<file path="src/rtl/io_bridge.sv">
// I/O handshake stage between the core and the board switches, key and 7-segment displays.
// Debounces the key, captures switch words, and renders printed values as signed decimal.
module io_bridge #(
  parameter int DEBOUNCE_CYCLES = 4,
  parameter bit BLANK_ZEROS     = 1'b1
) (
  input  logic        Clock,
  input  logic        reset,
  input  logic        halt,
  input  logic        input_flag,
  input  logic        output_flag,
  input  logic [31:0] data_in,
  input  logic [14:0] SW,
  input  logic        insert,
  output logic [31:0] user_input,
  output logic        stall,
  output logic [6:0]  HEX0,
  output logic [6:0]  HEX1,
  output logic [6:0]  HEX2,
  output logic [6:0]  HEX3,
  output logic [6:0]  HEX4,
  output logic [6:0]  HEX5,
  output logic [6:0]  HEX6,
  output logic [6:0]  HEX7
);

  typedef enum logic [1:0] {IDLE, IN_WAIT, CONV, DONE} state_t;

  localparam logic [7:0] DB_LAST   = 8'(DEBOUNCE_CYCLES - 1);
  localparam logic [6:0] SEG_BLANK = 7'h7F;
  localparam logic [6:0] SEG_DASH  = 7'h3F;

  state_t      state_reg, state_next;
  logic        sync1_reg, sync2_reg;
  logic [7:0]  db_cnt_reg;
  logic        db_level_reg, db_prev_reg;
  logic        press;
  logic [31:0] data_reg, mag_reg, bcd_reg, user_input_reg;
  logic        neg_reg, ovf_reg;
  logic [5:0]  step_reg;
  logic [6:0]  hex_reg  [8];
  logic [6:0]  hex_next [8];
  logic [31:0] bcd_adj, bcd_next, mag_next, abs_val;

  function automatic logic [6:0] seg7(input logic [3:0] d);
    case (d)
      4'd0:    seg7 = 7'h40;
      4'd1:    seg7 = 7'h79;
      4'd2:    seg7 = 7'h24;
      4'd3:    seg7 = 7'h30;
      4'd4:    seg7 = 7'h19;
      4'd5:    seg7 = 7'h12;
      4'd6:    seg7 = 7'h02;
      4'd7:    seg7 = 7'h78;
      4'd8:    seg7 = 7'h00;
      4'd9:    seg7 = 7'h10;
      default: seg7 = SEG_BLANK;
    endcase
  endfunction

  // Key path: two-flop synchronizer, then a counter that must see a steady new level.
  always_ff @(posedge Clock) begin
    if (reset) begin
      sync1_reg    <= 1'b0;
      sync2_reg    <= 1'b0;
      db_cnt_reg   <= '0;
      db_level_reg <= 1'b0;
      db_prev_reg  <= 1'b0;
    end else begin
      sync1_reg   <= insert;
      sync2_reg   <= sync1_reg;
      db_prev_reg <= db_level_reg;
      if (sync2_reg != db_level_reg) begin
        if (db_cnt_reg == DB_LAST) begin
          db_level_reg <= sync2_reg;
          db_cnt_reg   <= '0;
        end else begin
          db_cnt_reg <= db_cnt_reg + 8'd1;
        end
      end else begin
        db_cnt_reg <= '0;
      end
    end
  end

  assign press = db_level_reg & ~db_prev_reg;

  always_comb begin
    state_next = state_reg;
    stall      = 1'b0;
    case (state_reg)
      IDLE: begin
        if (!halt) begin
          if (input_flag) begin
            stall      = 1'b1;
            state_next = IN_WAIT;
          end else if (output_flag) begin
            stall      = 1'b1;
            state_next = CONV;
          end
        end
      end
      IN_WAIT: begin
        stall = 1'b1;
        if (press) state_next = DONE;
      end
      CONV: begin
        stall = 1'b1;
        if (step_reg == 6'd32) state_next = DONE;
      end
      default: state_next = IDLE;
    endcase
  end

  // One double-dabble iteration: add 3 to any nibble >= 5, then shift the pair left.
  genvar gi;
  generate
    for (gi = 0; gi < 8; gi++) begin : g_adj
      assign bcd_adj[gi*4 +: 4] = (bcd_reg[gi*4 +: 4] >= 4'd5) ?
                                  bcd_reg[gi*4 +: 4] + 4'd3 : bcd_reg[gi*4 +: 4];
    end
  endgenerate

  assign bcd_next = {bcd_adj[30:0], mag_reg[31]};
  assign mag_next = {mag_reg[30:0], 1'b0};
  assign abs_val  = data_reg[31] ? (~data_reg + 32'd1) : data_reg;

  // Digit rendering from the final iteration's result; sign and overflow override digits.
  generate
    for (gi = 0; gi < 8; gi++) begin : g_seg
      logic lead_zero;
      assign lead_zero = (bcd_next[31:gi*4] == '0);
      if (gi == 7) begin : g_top
        assign hex_next[gi] = (ovf_reg || neg_reg) ? SEG_DASH :
                              (BLANK_ZEROS && lead_zero) ? SEG_BLANK :
                              seg7(bcd_next[gi*4 +: 4]);
      end else if (gi == 0) begin : g_low
        assign hex_next[gi] = ovf_reg ? SEG_DASH : seg7(bcd_next[gi*4 +: 4]);
      end else begin : g_mid
        assign hex_next[gi] = ovf_reg ? SEG_DASH :
                              (BLANK_ZEROS && lead_zero) ? SEG_BLANK :
                              seg7(bcd_next[gi*4 +: 4]);
      end
    end
  endgenerate

  always_ff @(posedge Clock) begin
    if (reset) begin
      state_reg      <= IDLE;
      data_reg       <= '0;
      mag_reg        <= '0;
      bcd_reg        <= '0;
      neg_reg        <= 1'b0;
      ovf_reg        <= 1'b0;
      step_reg       <= '0;
      user_input_reg <= '0;
      for (int i = 0; i < 8; i++) hex_reg[i] <= SEG_BLANK;
    end else begin
      state_reg <= state_next;
      case (state_reg)
        IDLE: begin
          step_reg <= '0;
          if (!halt && !input_flag && output_flag) data_reg <= data_in;
        end
        IN_WAIT: begin
          if (press) user_input_reg <= {{17{SW[14]}}, SW};
        end
        CONV: begin
          step_reg <= step_reg + 6'd1;
          if (step_reg == 6'd0) begin
            neg_reg <= data_reg[31];
            mag_reg <= abs_val;
            bcd_reg <= '0;
            ovf_reg <= data_reg[31] ? (abs_val > 32'd9999999) : (abs_val > 32'd99999999);
          end else begin
            mag_reg <= mag_next;
            bcd_reg <= bcd_next;
            if (step_reg == 6'd32) begin
              for (int i = 0; i < 8; i++) hex_reg[i] <= hex_next[i];
            end
          end
        end
        default: ;
      endcase
    end
  end

  assign user_input = user_input_reg;
  assign HEX0 = hex_reg[0];
  assign HEX1 = hex_reg[1];
  assign HEX2 = hex_reg[2];
  assign HEX3 = hex_reg[3];
  assign HEX4 = hex_reg[4];
  assign HEX5 = hex_reg[5];
  assign HEX6 = hex_reg[6];
  assign HEX7 = hex_reg[7];

endmodule

</file>
<file path="config.mk">
export PLATFORM = asap7
export DESIGN_NAME = io_bridge
export DESIGN_NICKNAME = d
export VERILOG_FILES = /design/src/rtl/io_bridge.sv
export SDC_FILE = /design/constraint.sdc
export NUM_CORES = 1
export LEC_CHECK = 0
export ABC_AREA = 1
export BUFFER_PORTS_ARGS = -buffer_cell BUFx4_ASAP7_75t_R
export CELL_PAD_IN_SITES_DETAIL_PLACEMENT = 1
export CELL_PAD_IN_SITES_GLOBAL_PLACEMENT = 1
export CORE_ASPECT_RATIO = 1.4
export CORE_MARGIN = 2
export CORE_UTILIZATION = 47
export CORNER = TC
export CTS_CLUSTER_DIAMETER = 8
export DETAILED_ROUTE_END_ITERATION = 10
export PLACE_DENSITY_LB_ADDON = 0.3
export SYNTH_ARGS = -nofsm -noshare
export SYNTH_HDL_FRONTEND = slang
export SYNTH_SLANG_ARGS = --single-unit
</file>
<file path="constraint.sdc">
# times in ps, capacitances in fF
create_clock -name Clock -period 455 [get_ports Clock]
set_clock_uncertainty 20 [all_clocks]
set_input_delay 91 -clock Clock [delete_from_list [all_inputs] [get_ports Clock]]
set_output_delay 91 -clock Clock [all_outputs]
set_load 10 [all_outputs]
</file>
==> metrics list, run 1 <==
- Run status: complete, no violations
- Clock edge transition at the registers on the reported setup and hold paths: between 15 and 20 ps
- Cell area after synthesis: about 170 um2
- Final-report setup violation count: 0
* Antenna fix cells: 0
- The worst register-to-register path begins at data_reg[0].
* Max-slew violations: 0
* TritonCTS Sinks: 189
- #FFs+latches synth: around 190
- IO Pins: 142
* Final wirelength: ~3400 um
- Max-cap violations in this run came to 0.
- The number of nets in the synthesized netlist is about 1500.
* Leakage Power: 197 nW
* Worst endpoint data arrival time: ~330 ps
- Largest net degree at the start of global routing: between 100 and 150
* Final Critical Period: 441 ps
- VDD sags by at most just under 0.005 V.
- Initial DRT Pass Iterations: 4
- The first routing iteration left around 240 violations.
- In the post-synthesis netlist, the biggest area contributors are DFFHQNx1_ASAP7_75t_R, INVx1_ASAP7_75t_R, NOR2x1_ASAP7_75t_R, NAND2x1_ASAP7_75t_R, AND2x2_ASAP7_75t_R.
* Origin of the worst setup path: state_reg[0]
- Vias per inst: around 6.6
- Initial core utilization: 0.477
* Biggest area consumer among synthesized cells: DFFHQNx1_ASAP7_75t_R
- Dividing the detail-routed wire length by the instance count gives ~2.0 um.
* Global-route total usage across every layer: 0.0790
* Number of distinct library cells after synthesis: 40
- The register with the most flip-flops in the layout has 56 of them.
- Buffers inserted during clock tree synthesis total 17.
- The most used flip-flop cell after synthesis is DFFHQNx1_ASAP7_75t_R.
- Clock buffer depth: 2
* Placer congestion estimate: approximately 0.56
* Avg Cell Area, Syn: 0.117 um2
- RSZ-0062 raised after global routing: false
- Port buffering added between 100 and 150 buffers.
* Cells after Synth: approximately 1400
- Antenna Nets Post-Route: 0
- Actual transition at the worst max-transition pin: approximately 210 ps
- Area of all placed cells without fillers: around 190 um2
- Post-layout net count: between 1500 and 2000
* Sum of overflow across all layers after global routing: 0
* Required time worst endpoint: around 340 ps
- Wire length of the first global-routing pass: roughly 5600 um
- DRC errors left: 0
- In this run the vertical extent of the chip is approximately 26 um.
* Hold Path Class: in2reg
- Commonest non-fill, non-tap cells in the layout: INVx1_ASAP7_75t_R, DFFHQNx1_ASAP7_75t_R, BUFx4_ASAP7_75t_R, NOR2x1_ASAP7_75t_R, NAND2x1_ASAP7_75t_R
- Of the cells placed in the final design, the portion with a size suffix greater than 1 is 0.307.
- Worst-path fanout max: 21
- Portion of the post-synthesis area used by sequential elements: 0.327
- Post-place instance area: about 180 um2
* Insertion delay of the later-clocked pin in the worst-skew pair: approximately 90 ps
* Vias in the first global route: 11200
- Type of destination of the critical path: primary output
- In this run the tightest slew margin relative to its limit is 0.349.
- Final worst-path cycle share: 0.969
* Fin Setup TNS: 0 ps
- Of the post-synthesis cell area, the dominant cell type holds 0.327.
- In this run the core area contains 82 standard-cell rows.
* Startpoint of the lowest-slack hold path: insert
- The floorplan step defined a core boundary enclosing ~350 um2.
- Chip Width: 20.0 um
- The worst setup path is launched from a flop.
- Clock Tree Root: BUFx8_ASAP7_75t_R
- Most common cell after layout, fill and taps aside: INVx1_ASAP7_75t_R
- The area growth from synthesis to layout is 13.5%.
* DIE AREA: ~530 um2
* Via Count: approximately 11000
- Power density over the cells: 7310 nW/um2
- Number of hold-slack violations in the final timing report: 0
* Start-to-end type of the worst setup path: reg2out
- Share of async-settable or async-resettable flops after synthesis: 0
- The H-tree was split into 4 levels.
- Detail Placement HPWL: 2650 um
- YS warnings: 1
- TritonCTS clock tree: done
- Achievable frequency: about 2300 MHz
final timing paths:
| check | slack, ps | endpoint | cells past startpoint |
|---|---|---|---|
| max reg2reg | 41 | ovf_reg | 15 |
| max | 14 | stall | 7 |
| min | 11 | sync1_reg | 2 |
| min reg2reg | 25 | sync2_reg | 1 |
logic make-up (layout without fill, tap and decap cells):
group,count (synthesis),after routing,synth area share
simple gates,500,500,0.280
compound gates,356,356,0.245
buf+inv,350,457,0.107
flops,189,189,0.327
xor+xnor,42,42,0.0400
synthesized netlist by cell type, drive strengths merged, types with 12 or more instances:
cell    number
AOI22       22
AO21        68
AND2       108
NOR2       135
OR3         23
NAND2      141
OAI21       49
AO22        61
XOR2        40
AND3        49
OA21        45
DFFHQN     189
BUF         77
OA211       47
AOI21       36
NAND3       12
INV        273
OA22        13
OR4         17
through the flow:
stage	worst slack, ps	instances	hold slack [ps]	utilization	power [W]
after floorplan	79.8	1437	25.1	-	0.000832
after global placement	53.5	1676	25.3	0.518	0.000871
after detailed placement	50.1	1676	26.1	0.518	0.000874
after CTS	7.24	1708	13.5	0.542	0.00141
after global routing	0.579	1708	6.94	0.542	0.00144
final	13.9	1708	10.9	0.542	0.00140
worst max-delay path: stages, from the launching register on:
cell	delay (ps)
DFFHQNx1_ASAP7_75t_R	54
BUFx5_ASAP7_75t_R	40
NAND2x1_ASAP7_75t_R	28
NOR2x1_ASAP7_75t_R	20
INVx1_ASAP7_75t_R	15
OA22x2_ASAP7_75t_R	28
AND2x2_ASAP7_75t_R	22
BUFx4_ASAP7_75t_R	34
per-layer routing:
layer / up-vias / share of wire / track usage / wire (um)
M1: 4810 / - / - / -
M2: 6046 / 0.38 / 0.159 / 1320
M3: 363 / 0.51 / 0.169 / 1760
M4: 54 / 0.087 / 0.0368 / 298
M5: 0 / 0.017 / 0.0168 / 57
M6: 0 / 0 / 0 / 0
M7: - / 0 / 0 / 0
power by group:
part           internal (W)  total, W  switching [W]  leakage (nW)
clock network      0.000303  0.000539       0.000236          11.7
logic              0.000118  0.000319       0.000200           144
registers          0.000522  0.000540      0.0000172          41.3
total              0.000944   0.00140       0.000453           197
cell type report:
class / count / area (um2)
fill: 2512 / 162
multi-input combinational: 898 / 95.2
sequential: 189 / 55.1
timing repair buffer: 152 / 15.6
inverter: 273 / 12.1
clock buffer: 19 / 5.95
tap: 164 / 4.78
clock inverter: 13 / 2.42
timing repair:
action / in CTS / in global routing
setup buffers: 0 / 0
endpoints found under the hold margin: 0 / 0
setup endpoints to repair: 0 / 1
hold buffers: 0 / 0
resized for setup: 0 / 2
Note: power is estimated with default switching activity, not from simulation.
==> run 2: changes to the inputs <==
--- a/config.mk
+++ b/config.mk
@@ -6,6 +6,7 @@
 export NUM_CORES = 1
 export LEC_CHECK = 0
 export ABC_AREA = 1
+export ABC_CLOCK_PERIOD_IN_PS = 455
 export BUFFER_PORTS_ARGS = -buffer_cell BUFx4_ASAP7_75t_R
 export CELL_PAD_IN_SITES_DETAIL_PLACEMENT = 1
 export CELL_PAD_IN_SITES_GLOBAL_PLACEMENT = 1
@@ -13,6 +14,7 @@
 export CORE_MARGIN = 2
 export CORE_UTILIZATION = 47
 export CORNER = TC
+export CTS_BUF_LIST = BUFx4_ASAP7_75t_R BUFx8_ASAP7_75t_R BUFx16f_ASAP7_75t_R
 export CTS_CLUSTER_DIAMETER = 8
 export DETAILED_ROUTE_END_ITERATION = 10
 export PLACE_DENSITY_LB_ADDON = 0.3
==> run 2 against run 1 <==
Against the previous run: design area down 0.14%; combinational power about the same; worst hold slack better by 0.16 ps.
==> metrics list, run 2 (synthesis gave the netlist of run 1 again) <==
- The initialized floorplan defines 82 standard-cell rows.
- The detailed router finished its first iteration with about 280 violations.
- The first TritonRoute pass finished after 4 iterations.
* CTS H-tree lvls: 4
* Power density over the cells: just over 7000 nW/um2
* Final worst-path cycle share: 0.969
- Data on the critical path arrives at its endpoint at around 330 ps.
* Vias in the first global route: approximately 11000
- Worst-path fanout max: 21
- The filler cells instantiated in the layout total between 2000 and 3000.
- Largest net degree at the start of global routing: between 100 and 150
- Cell depth of the worst flop-to-flop path: 15
* Vias per inst: roughly 6.6
- TritonCTS built the clock tree.
- In the layout the commonest cells are INVx1_ASAP7_75t_R, DFFHQNx1_ASAP7_75t_R, BUFx4_ASAP7_75t_R, NOR2x1_ASAP7_75t_R, NAND2x1_ASAP7_75t_R.
* Actual transition at the worst max-transition pin: 201 ps
- Detail Placement HPWL: about 2700 um
- In this run the clock root is driven by a BUFx8_ASAP7_75t_R.
- RSZ-0062 raised after global routing: false
- Worst flop-to-flop path endpoint: ovf_reg
- Leakage Power: just under 200 nW
- Capturing instance or port of the critical path: stall
- Final wirelength: about 3400 um
- Once placement completed, the tool counted placed cells totaling roughly 1700.
- Summed over all failing endpoints, the final setup total negative slack is 0 ps.
- Placeable core region: ~350 um2
* R2R Setup Slk: ~40 ps
- DIE AREA: 528 um2
- Sum of overflow across all layers after global routing: 0
* Most common cell after layout, fill and taps aside: INVx1_ASAP7_75t_R
- Detailed routing inserted a total of around 11000 vias.
- For this configuration, the core starts out at a cell density of 0.477.
- Max-capacitance violation count: 0
- In the routed design, unresolved DRC markers number 0.
* Layout overhead on the synthesized area: 13.3%
- Worst slew margin relative to its limit: 0.373
* Reg2reg start: data_reg[0]
- Achievable frequency: 2270 MHz
- Setup Fix Bufs, Post-CTS: 0
- Y dimension of the die: ~26 um
* Post-CTS Resized: 0
- Across the VDD grid, the largest voltage drop is between 0.004 and 0.005 V.
- The design draws approximately 0.0014 W.
* Worst hold slack: roughly 11 ps
- The number of hold-slack violations in the final timing report came to 0.
- Type of destination of the critical path: primary output
- Fraction of layout instances using a drive strength above 1: 0.307
- Antenna Nets Post-Route: 0
- In the final design database the tool counted around 1600 nets.
- Across every metal layer, demand over resource in global routing totals 0.0791.
- The congestion estimate from routability-driven global placement came to between 0.5 and 0.6.
* Insertion delay of the later-clocked pin in the worst-skew pair: between 80 and 90 ps
- TritonCTS Sinks: 189
- After clock tree synthesis, the flow added hold-fix buffers numbering 0.
* Final-report setup violation count: 0
- Critical Path Source Type: flop
* Antenna fix cells: 0
- Required time worst endpoint: roughly 340 ps
- For this design the top-level I/O count stands at approximately 140.
- The worst hold path passes through 2 cells.
- Run status: complete, no violations
- In this run the worst setup path begins at state_reg[0].
- The first global-routing pass estimated between 5000 and 6000 um of wire.
* Start-to-end type of the worst setup path: reg2out
* Hold Path Class: in2reg
- The final number of max-transition violations came to 0.
- The die is 20.0 um wide.
- Cts bufs inserted: 17
- The smallest clock period supported by the final layout is computed as approximately 440 ps.
* Final std cells w/o fill: about 1700
* Clock edge transition at the registers on the reported setup and hold paths: between 15 and 20 ps
- The register with the most flip-flops in the layout has 56 of them.
- The longest clock path from root to sink contains 2 buffers.
- Wirelength per Cell: 2.01 um
* Count of input and output buffers: ~140
## run 2: changes by cell type in the layout (fill, tap and decap cells not counted), sizes merged
| cell | previous run | this run |
|---|---|---|
| BUF | 171 | 170 |
| INV | 282 | 283 |
## run 2: worst min-delay path by stage
stage                   start   endpoint  slack, ps
detailed placement  sync1_reg  sync2_reg         26
global placement    sync1_reg  sync2_reg         25
CTS                    insert  sync1_reg         13
floorplan           sync1_reg  sync2_reg         25
finish                 insert  sync1_reg         11
global route           insert  sync1_reg          7
## run 2: layout make-up
cell class / instances / area (um2) / share of cell area
Clock inverter: 14 / 2.48 / 0.0130
Clock buffer: 18 / 5.63 / 0.0295
Inverter: 273 / 12.1 / 0.0633
Sequential cell: 189 / 55.1 / 0.289
Multi-Input combinational cell: 898 / 95.2 / 0.499
Tap cell: 164 / 4.78 / 0.0251
Timing Repair Buffer: 152 / 15.6 / 0.0815
## run 2: layer usage
metal | global-route usage | vias to the layer above | wire length [um]
M7 | 0 | - | 0
M6 | 0 | 0 | 0
M5 | 0.0170 | 0 | 58
M4 | 0.0368 | 53 | 294
M3 | 0.169 | 348 | 1750
M2 | 0.160 | 6096 | 1320
M1 | - | 4811 | -
## run 2: power by group
group | total [W] | internal (W) | leakage (nW) | switching, W
combinational | 0.000318 | 0.000118 | 144 | 0.000200
clock | 0.000523 | 0.000288 | 11.2 | 0.000235
sequential | 0.000540 | 0.000522 | 41.3 | 0.0000172
## run 2: metrics by stage
stage / setup WS, ps / instance area [um2] / util
after floorplan: 79.8 / 168 / -
after detailed placement: 50.1 / 183 / 0.518
final: 13.9 / 191 / 0.541
after CTS: 7.17 / 191 / 0.541
after global routing: 0.482 / 191 / 0.541
after global placement: 53.5 / 183 / 0.518
## run 2: worst max-delay path, stage by stage (launching register included)
cell,delay (ps)
DFFHQNx1_ASAP7_75t_R,54
BUFx5_ASAP7_75t_R,40
NAND2x1_ASAP7_75t_R,28
NOR2x1_ASAP7_75t_R,20
INVx1_ASAP7_75t_R,15
OA22x2_ASAP7_75t_R,28
AND2x2_ASAP7_75t_R,21
BUFx4_ASAP7_75t_R,34
==> run 3: changes to the inputs <==
--- a/config.mk
+++ b/config.mk
@@ -12,11 +12,12 @@
 export CELL_PAD_IN_SITES_GLOBAL_PLACEMENT = 1
 export CORE_ASPECT_RATIO = 1.4
 export CORE_MARGIN = 2
-export CORE_UTILIZATION = 47
+export CORE_UTILIZATION = 35
 export CORNER = TC
 export CTS_BUF_LIST = BUFx4_ASAP7_75t_R BUFx8_ASAP7_75t_R BUFx16f_ASAP7_75t_R
 export CTS_CLUSTER_DIAMETER = 8
 export DETAILED_ROUTE_END_ITERATION = 10
+export GPL_ROUTABILITY_DRIVEN = 0
 export PLACE_DENSITY_LB_ADDON = 0.3
 export SYNTH_ARGS = -nofsm -noshare
 export SYNTH_HDL_FRONTEND = slang
==> run 3 against run 2 <==
Against the previous run: combinational power hardly changed; critical path type unchanged; critical endpoint unchanged; critical path depth is the same; die area is 28% higher; non-clock buffer count grew 2; highest routed layer unchanged.
==> metrics list, run 3 (synthesis gave the netlist of run 1 again) <==
- In this run the vertical extent of the chip is approximately 30 um.
- Fill cell total of the finished layout: approximately 3000
- Fin Setup TNS: 0 ps
- Run status: complete, no violations
* Actual transition at the worst max-transition pin: between 150 and 200 ps
* Number of hold-slack violations in the final timing report: 0
- Of the total power, the share spent switching nets is 0.306.
- TritonCTS Sinks: 189
- Post-layout net count: around 1600
- Antenna Nets Post-Route: 0
- The tree is rooted in a BUFx8_ASAP7_75t_R.
- Final wirelength: 3480 um
* Antenna fix cells: 0
* DIE AREA: about 680 um2
* Reported net switching power: roughly 0.00043 W
* CTS H-tree lvls: 4
* Max-slew violations: 0
* Power density over the cells: ~7400 nW/um2
- IR analysis of the VDD net gives a maximum drop of 0.00334 V.
- The core region is roughly 470 um2.
- Vias in the first global route: about 11000
* Chip Width: roughly 23 um
- The first global-routing pass estimated around 5700 um of wire.
* Critical Path Source Type: flop
- Final Critical Period: approximately 440 ps
* Initial DRC count: 250
- DRC errors left: 0
- Largest net degree at the start of global routing: 121
* Achievable frequency: roughly 2300 MHz
* Global-route total usage across every layer: 0.0630
- Flop pwr share: 0.383
- Dividing the detail-routed via count by the number of cells gives ~6.5.
- The register with the most flip-flops in the layout has 56 of them.
* Sum of overflow across all layers after global routing: 0
* Clock buffer depth: 2
- RSZ-0062 raised after global routing: false
- The top cell types in the final layout, fill and taps aside, are INVx1_ASAP7_75t_R, DFFHQNx1_ASAP7_75t_R, BUFx4_ASAP7_75t_R, NOR2x1_ASAP7_75t_R, NAND2x1_ASAP7_75t_R.
* Insertion delay of the later-clocked pin in the worst-skew pair: a little over 80 ps
- Leakage Power: approximately 200 nW
- TritonCTS clock tree: done
- Top sig layer: M5
- Max-capacitance violation count: 0
- In the detailed route, the total length drawn on M4 is between 200 and 250 um.
- # hold bufs at CTS: 0
- Across all layers, the routed design uses around 11000 vias.
- 142 I/O pins were placed.
- Worst endpoint data arrival time: 326 ps
- STA classifies the critical path endpoint as a primary output.
* Final worst-path cycle share: 0.960
- Clock-pin slew was measured on the worst setup and hold paths at 16 ps.
- Before antenna repair, the detailed router went through 4 iterations.
- Hold Path Class: in2reg
- Share of power burned in combinational logic: 0.227
- Most common cell after layout, fill and taps aside: INVx1_ASAP7_75t_R
* Start-to-end type of the worst setup path: reg2out
- After clock tree synthesis, the repair step resized 0 gates.
* Fraction of layout instances using a drive strength above 1: 0.308
- In this run the core area contains 95 standard-cell rows.
* Count of input and output buffers: between 100 and 150
- At the worst endpoint, the required time is around 340 ps.
* Final core occ: 0.405
* Initial core utilization: 0.355
- Layout overhead on the synthesized area: 13.9%
* Worst-path fanout max: 21
- Relative contribution of the clock network to total power: 0.390
- Measured against its own limit, the worst slew margin works out to 0.501.
* Cts bufs inserted: 17
- Detail Placement HPWL: 2720 um
- Buffers added to address setup during post-CTS repair amount to 0.
- Internal power: roughly 0.00098 W
* Wirelength per Cell: between 2 and 2.5 um
* Wire length on M2: 1420 um
- Final-report setup violation count: 0
* Routed wl M3: 1740 um
==> run 3: power groups by stage <==
stage / Clock, W / Sequential (W) / Combinational (W)
final: 0.000550 / 0.000541 / 0.000320
after global routing: 0.000574 / 0.000541 / 0.000339
after CTS: 0.000558 / 0.000541 / 0.000324
after detailed placement: 0 / 0.000556 / 0.000323
after global placement: 0 / 0.000556 / 0.000322
after floorplan: 0 / 0.000553 / 0.000279
==> run 3: layout make-up <==
| type | instances | area [um2] | area share |
|---|---|---|---|
| Multi-Input combinational cell | 898 | 95.2 | 0.496 |
| Clock buffer | 24 | 7.04 | 0.0367 |
| Inverter | 273 | 12.1 | 0.0631 |
| Sequential cell | 189 | 55.1 | 0.287 |
| Timing Repair Buffer | 154 | 15.8 | 0.0826 |
| Tap cell | 190 | 5.54 | 0.0289 |
| Clock inverter | 7 | 0.919 | 0.00479 |
==> run 3: worst paths after layout <==
check / from / to / slack (ps) / depth (start not counted)
setup reg to reg: data_reg[0] / ovf_reg / 49 / 15
hold / removal: insert / sync1_reg / 17 / 2
hold reg to reg: sync1_reg / sync2_reg / 26 / 1
setup / recovery: state_reg[0] / stall / 18 / 7
==> run 3: through the flow <==
stage                     hold slack, ps  power, W  instance area [um2]  setup slack (ps)  cells
after detailed placement            27.0  0.000878                  184              47.2   1704
after global placement              26.1  0.000877                  184              52.2   1704
after floorplan                     25.1  0.000832                  168              79.8   1437
final                               16.7   0.00141                  192              18.3   1735
after CTS                           12.5   0.00142                  192              7.51   1735
after global routing                12.0   0.00145                  192              2.51   1735
==> run 3: worst max-delay path, cell delays in order (launching register included) <==
cell and delay [ps]:
DFFHQNx1_ASAP7_75t_R 55, BUFx4f_ASAP7_75t_R 37, NAND2x1_ASAP7_75t_R 30, NOR2x1_ASAP7_75t_R 21, INVx1_ASAP7_75t_R 15, OA22x2_ASAP7_75t_R 28, AND2x2_ASAP7_75t_R 21, BUFx4_ASAP7_75t_R 33
==> run 3: routing by layer <==
metal  track usage  vias up
M7               0        -
M6               0        0
M5          0.0175        0
M4          0.0237       74
M3           0.132      295
M2           0.132     6148
M1               -     4814
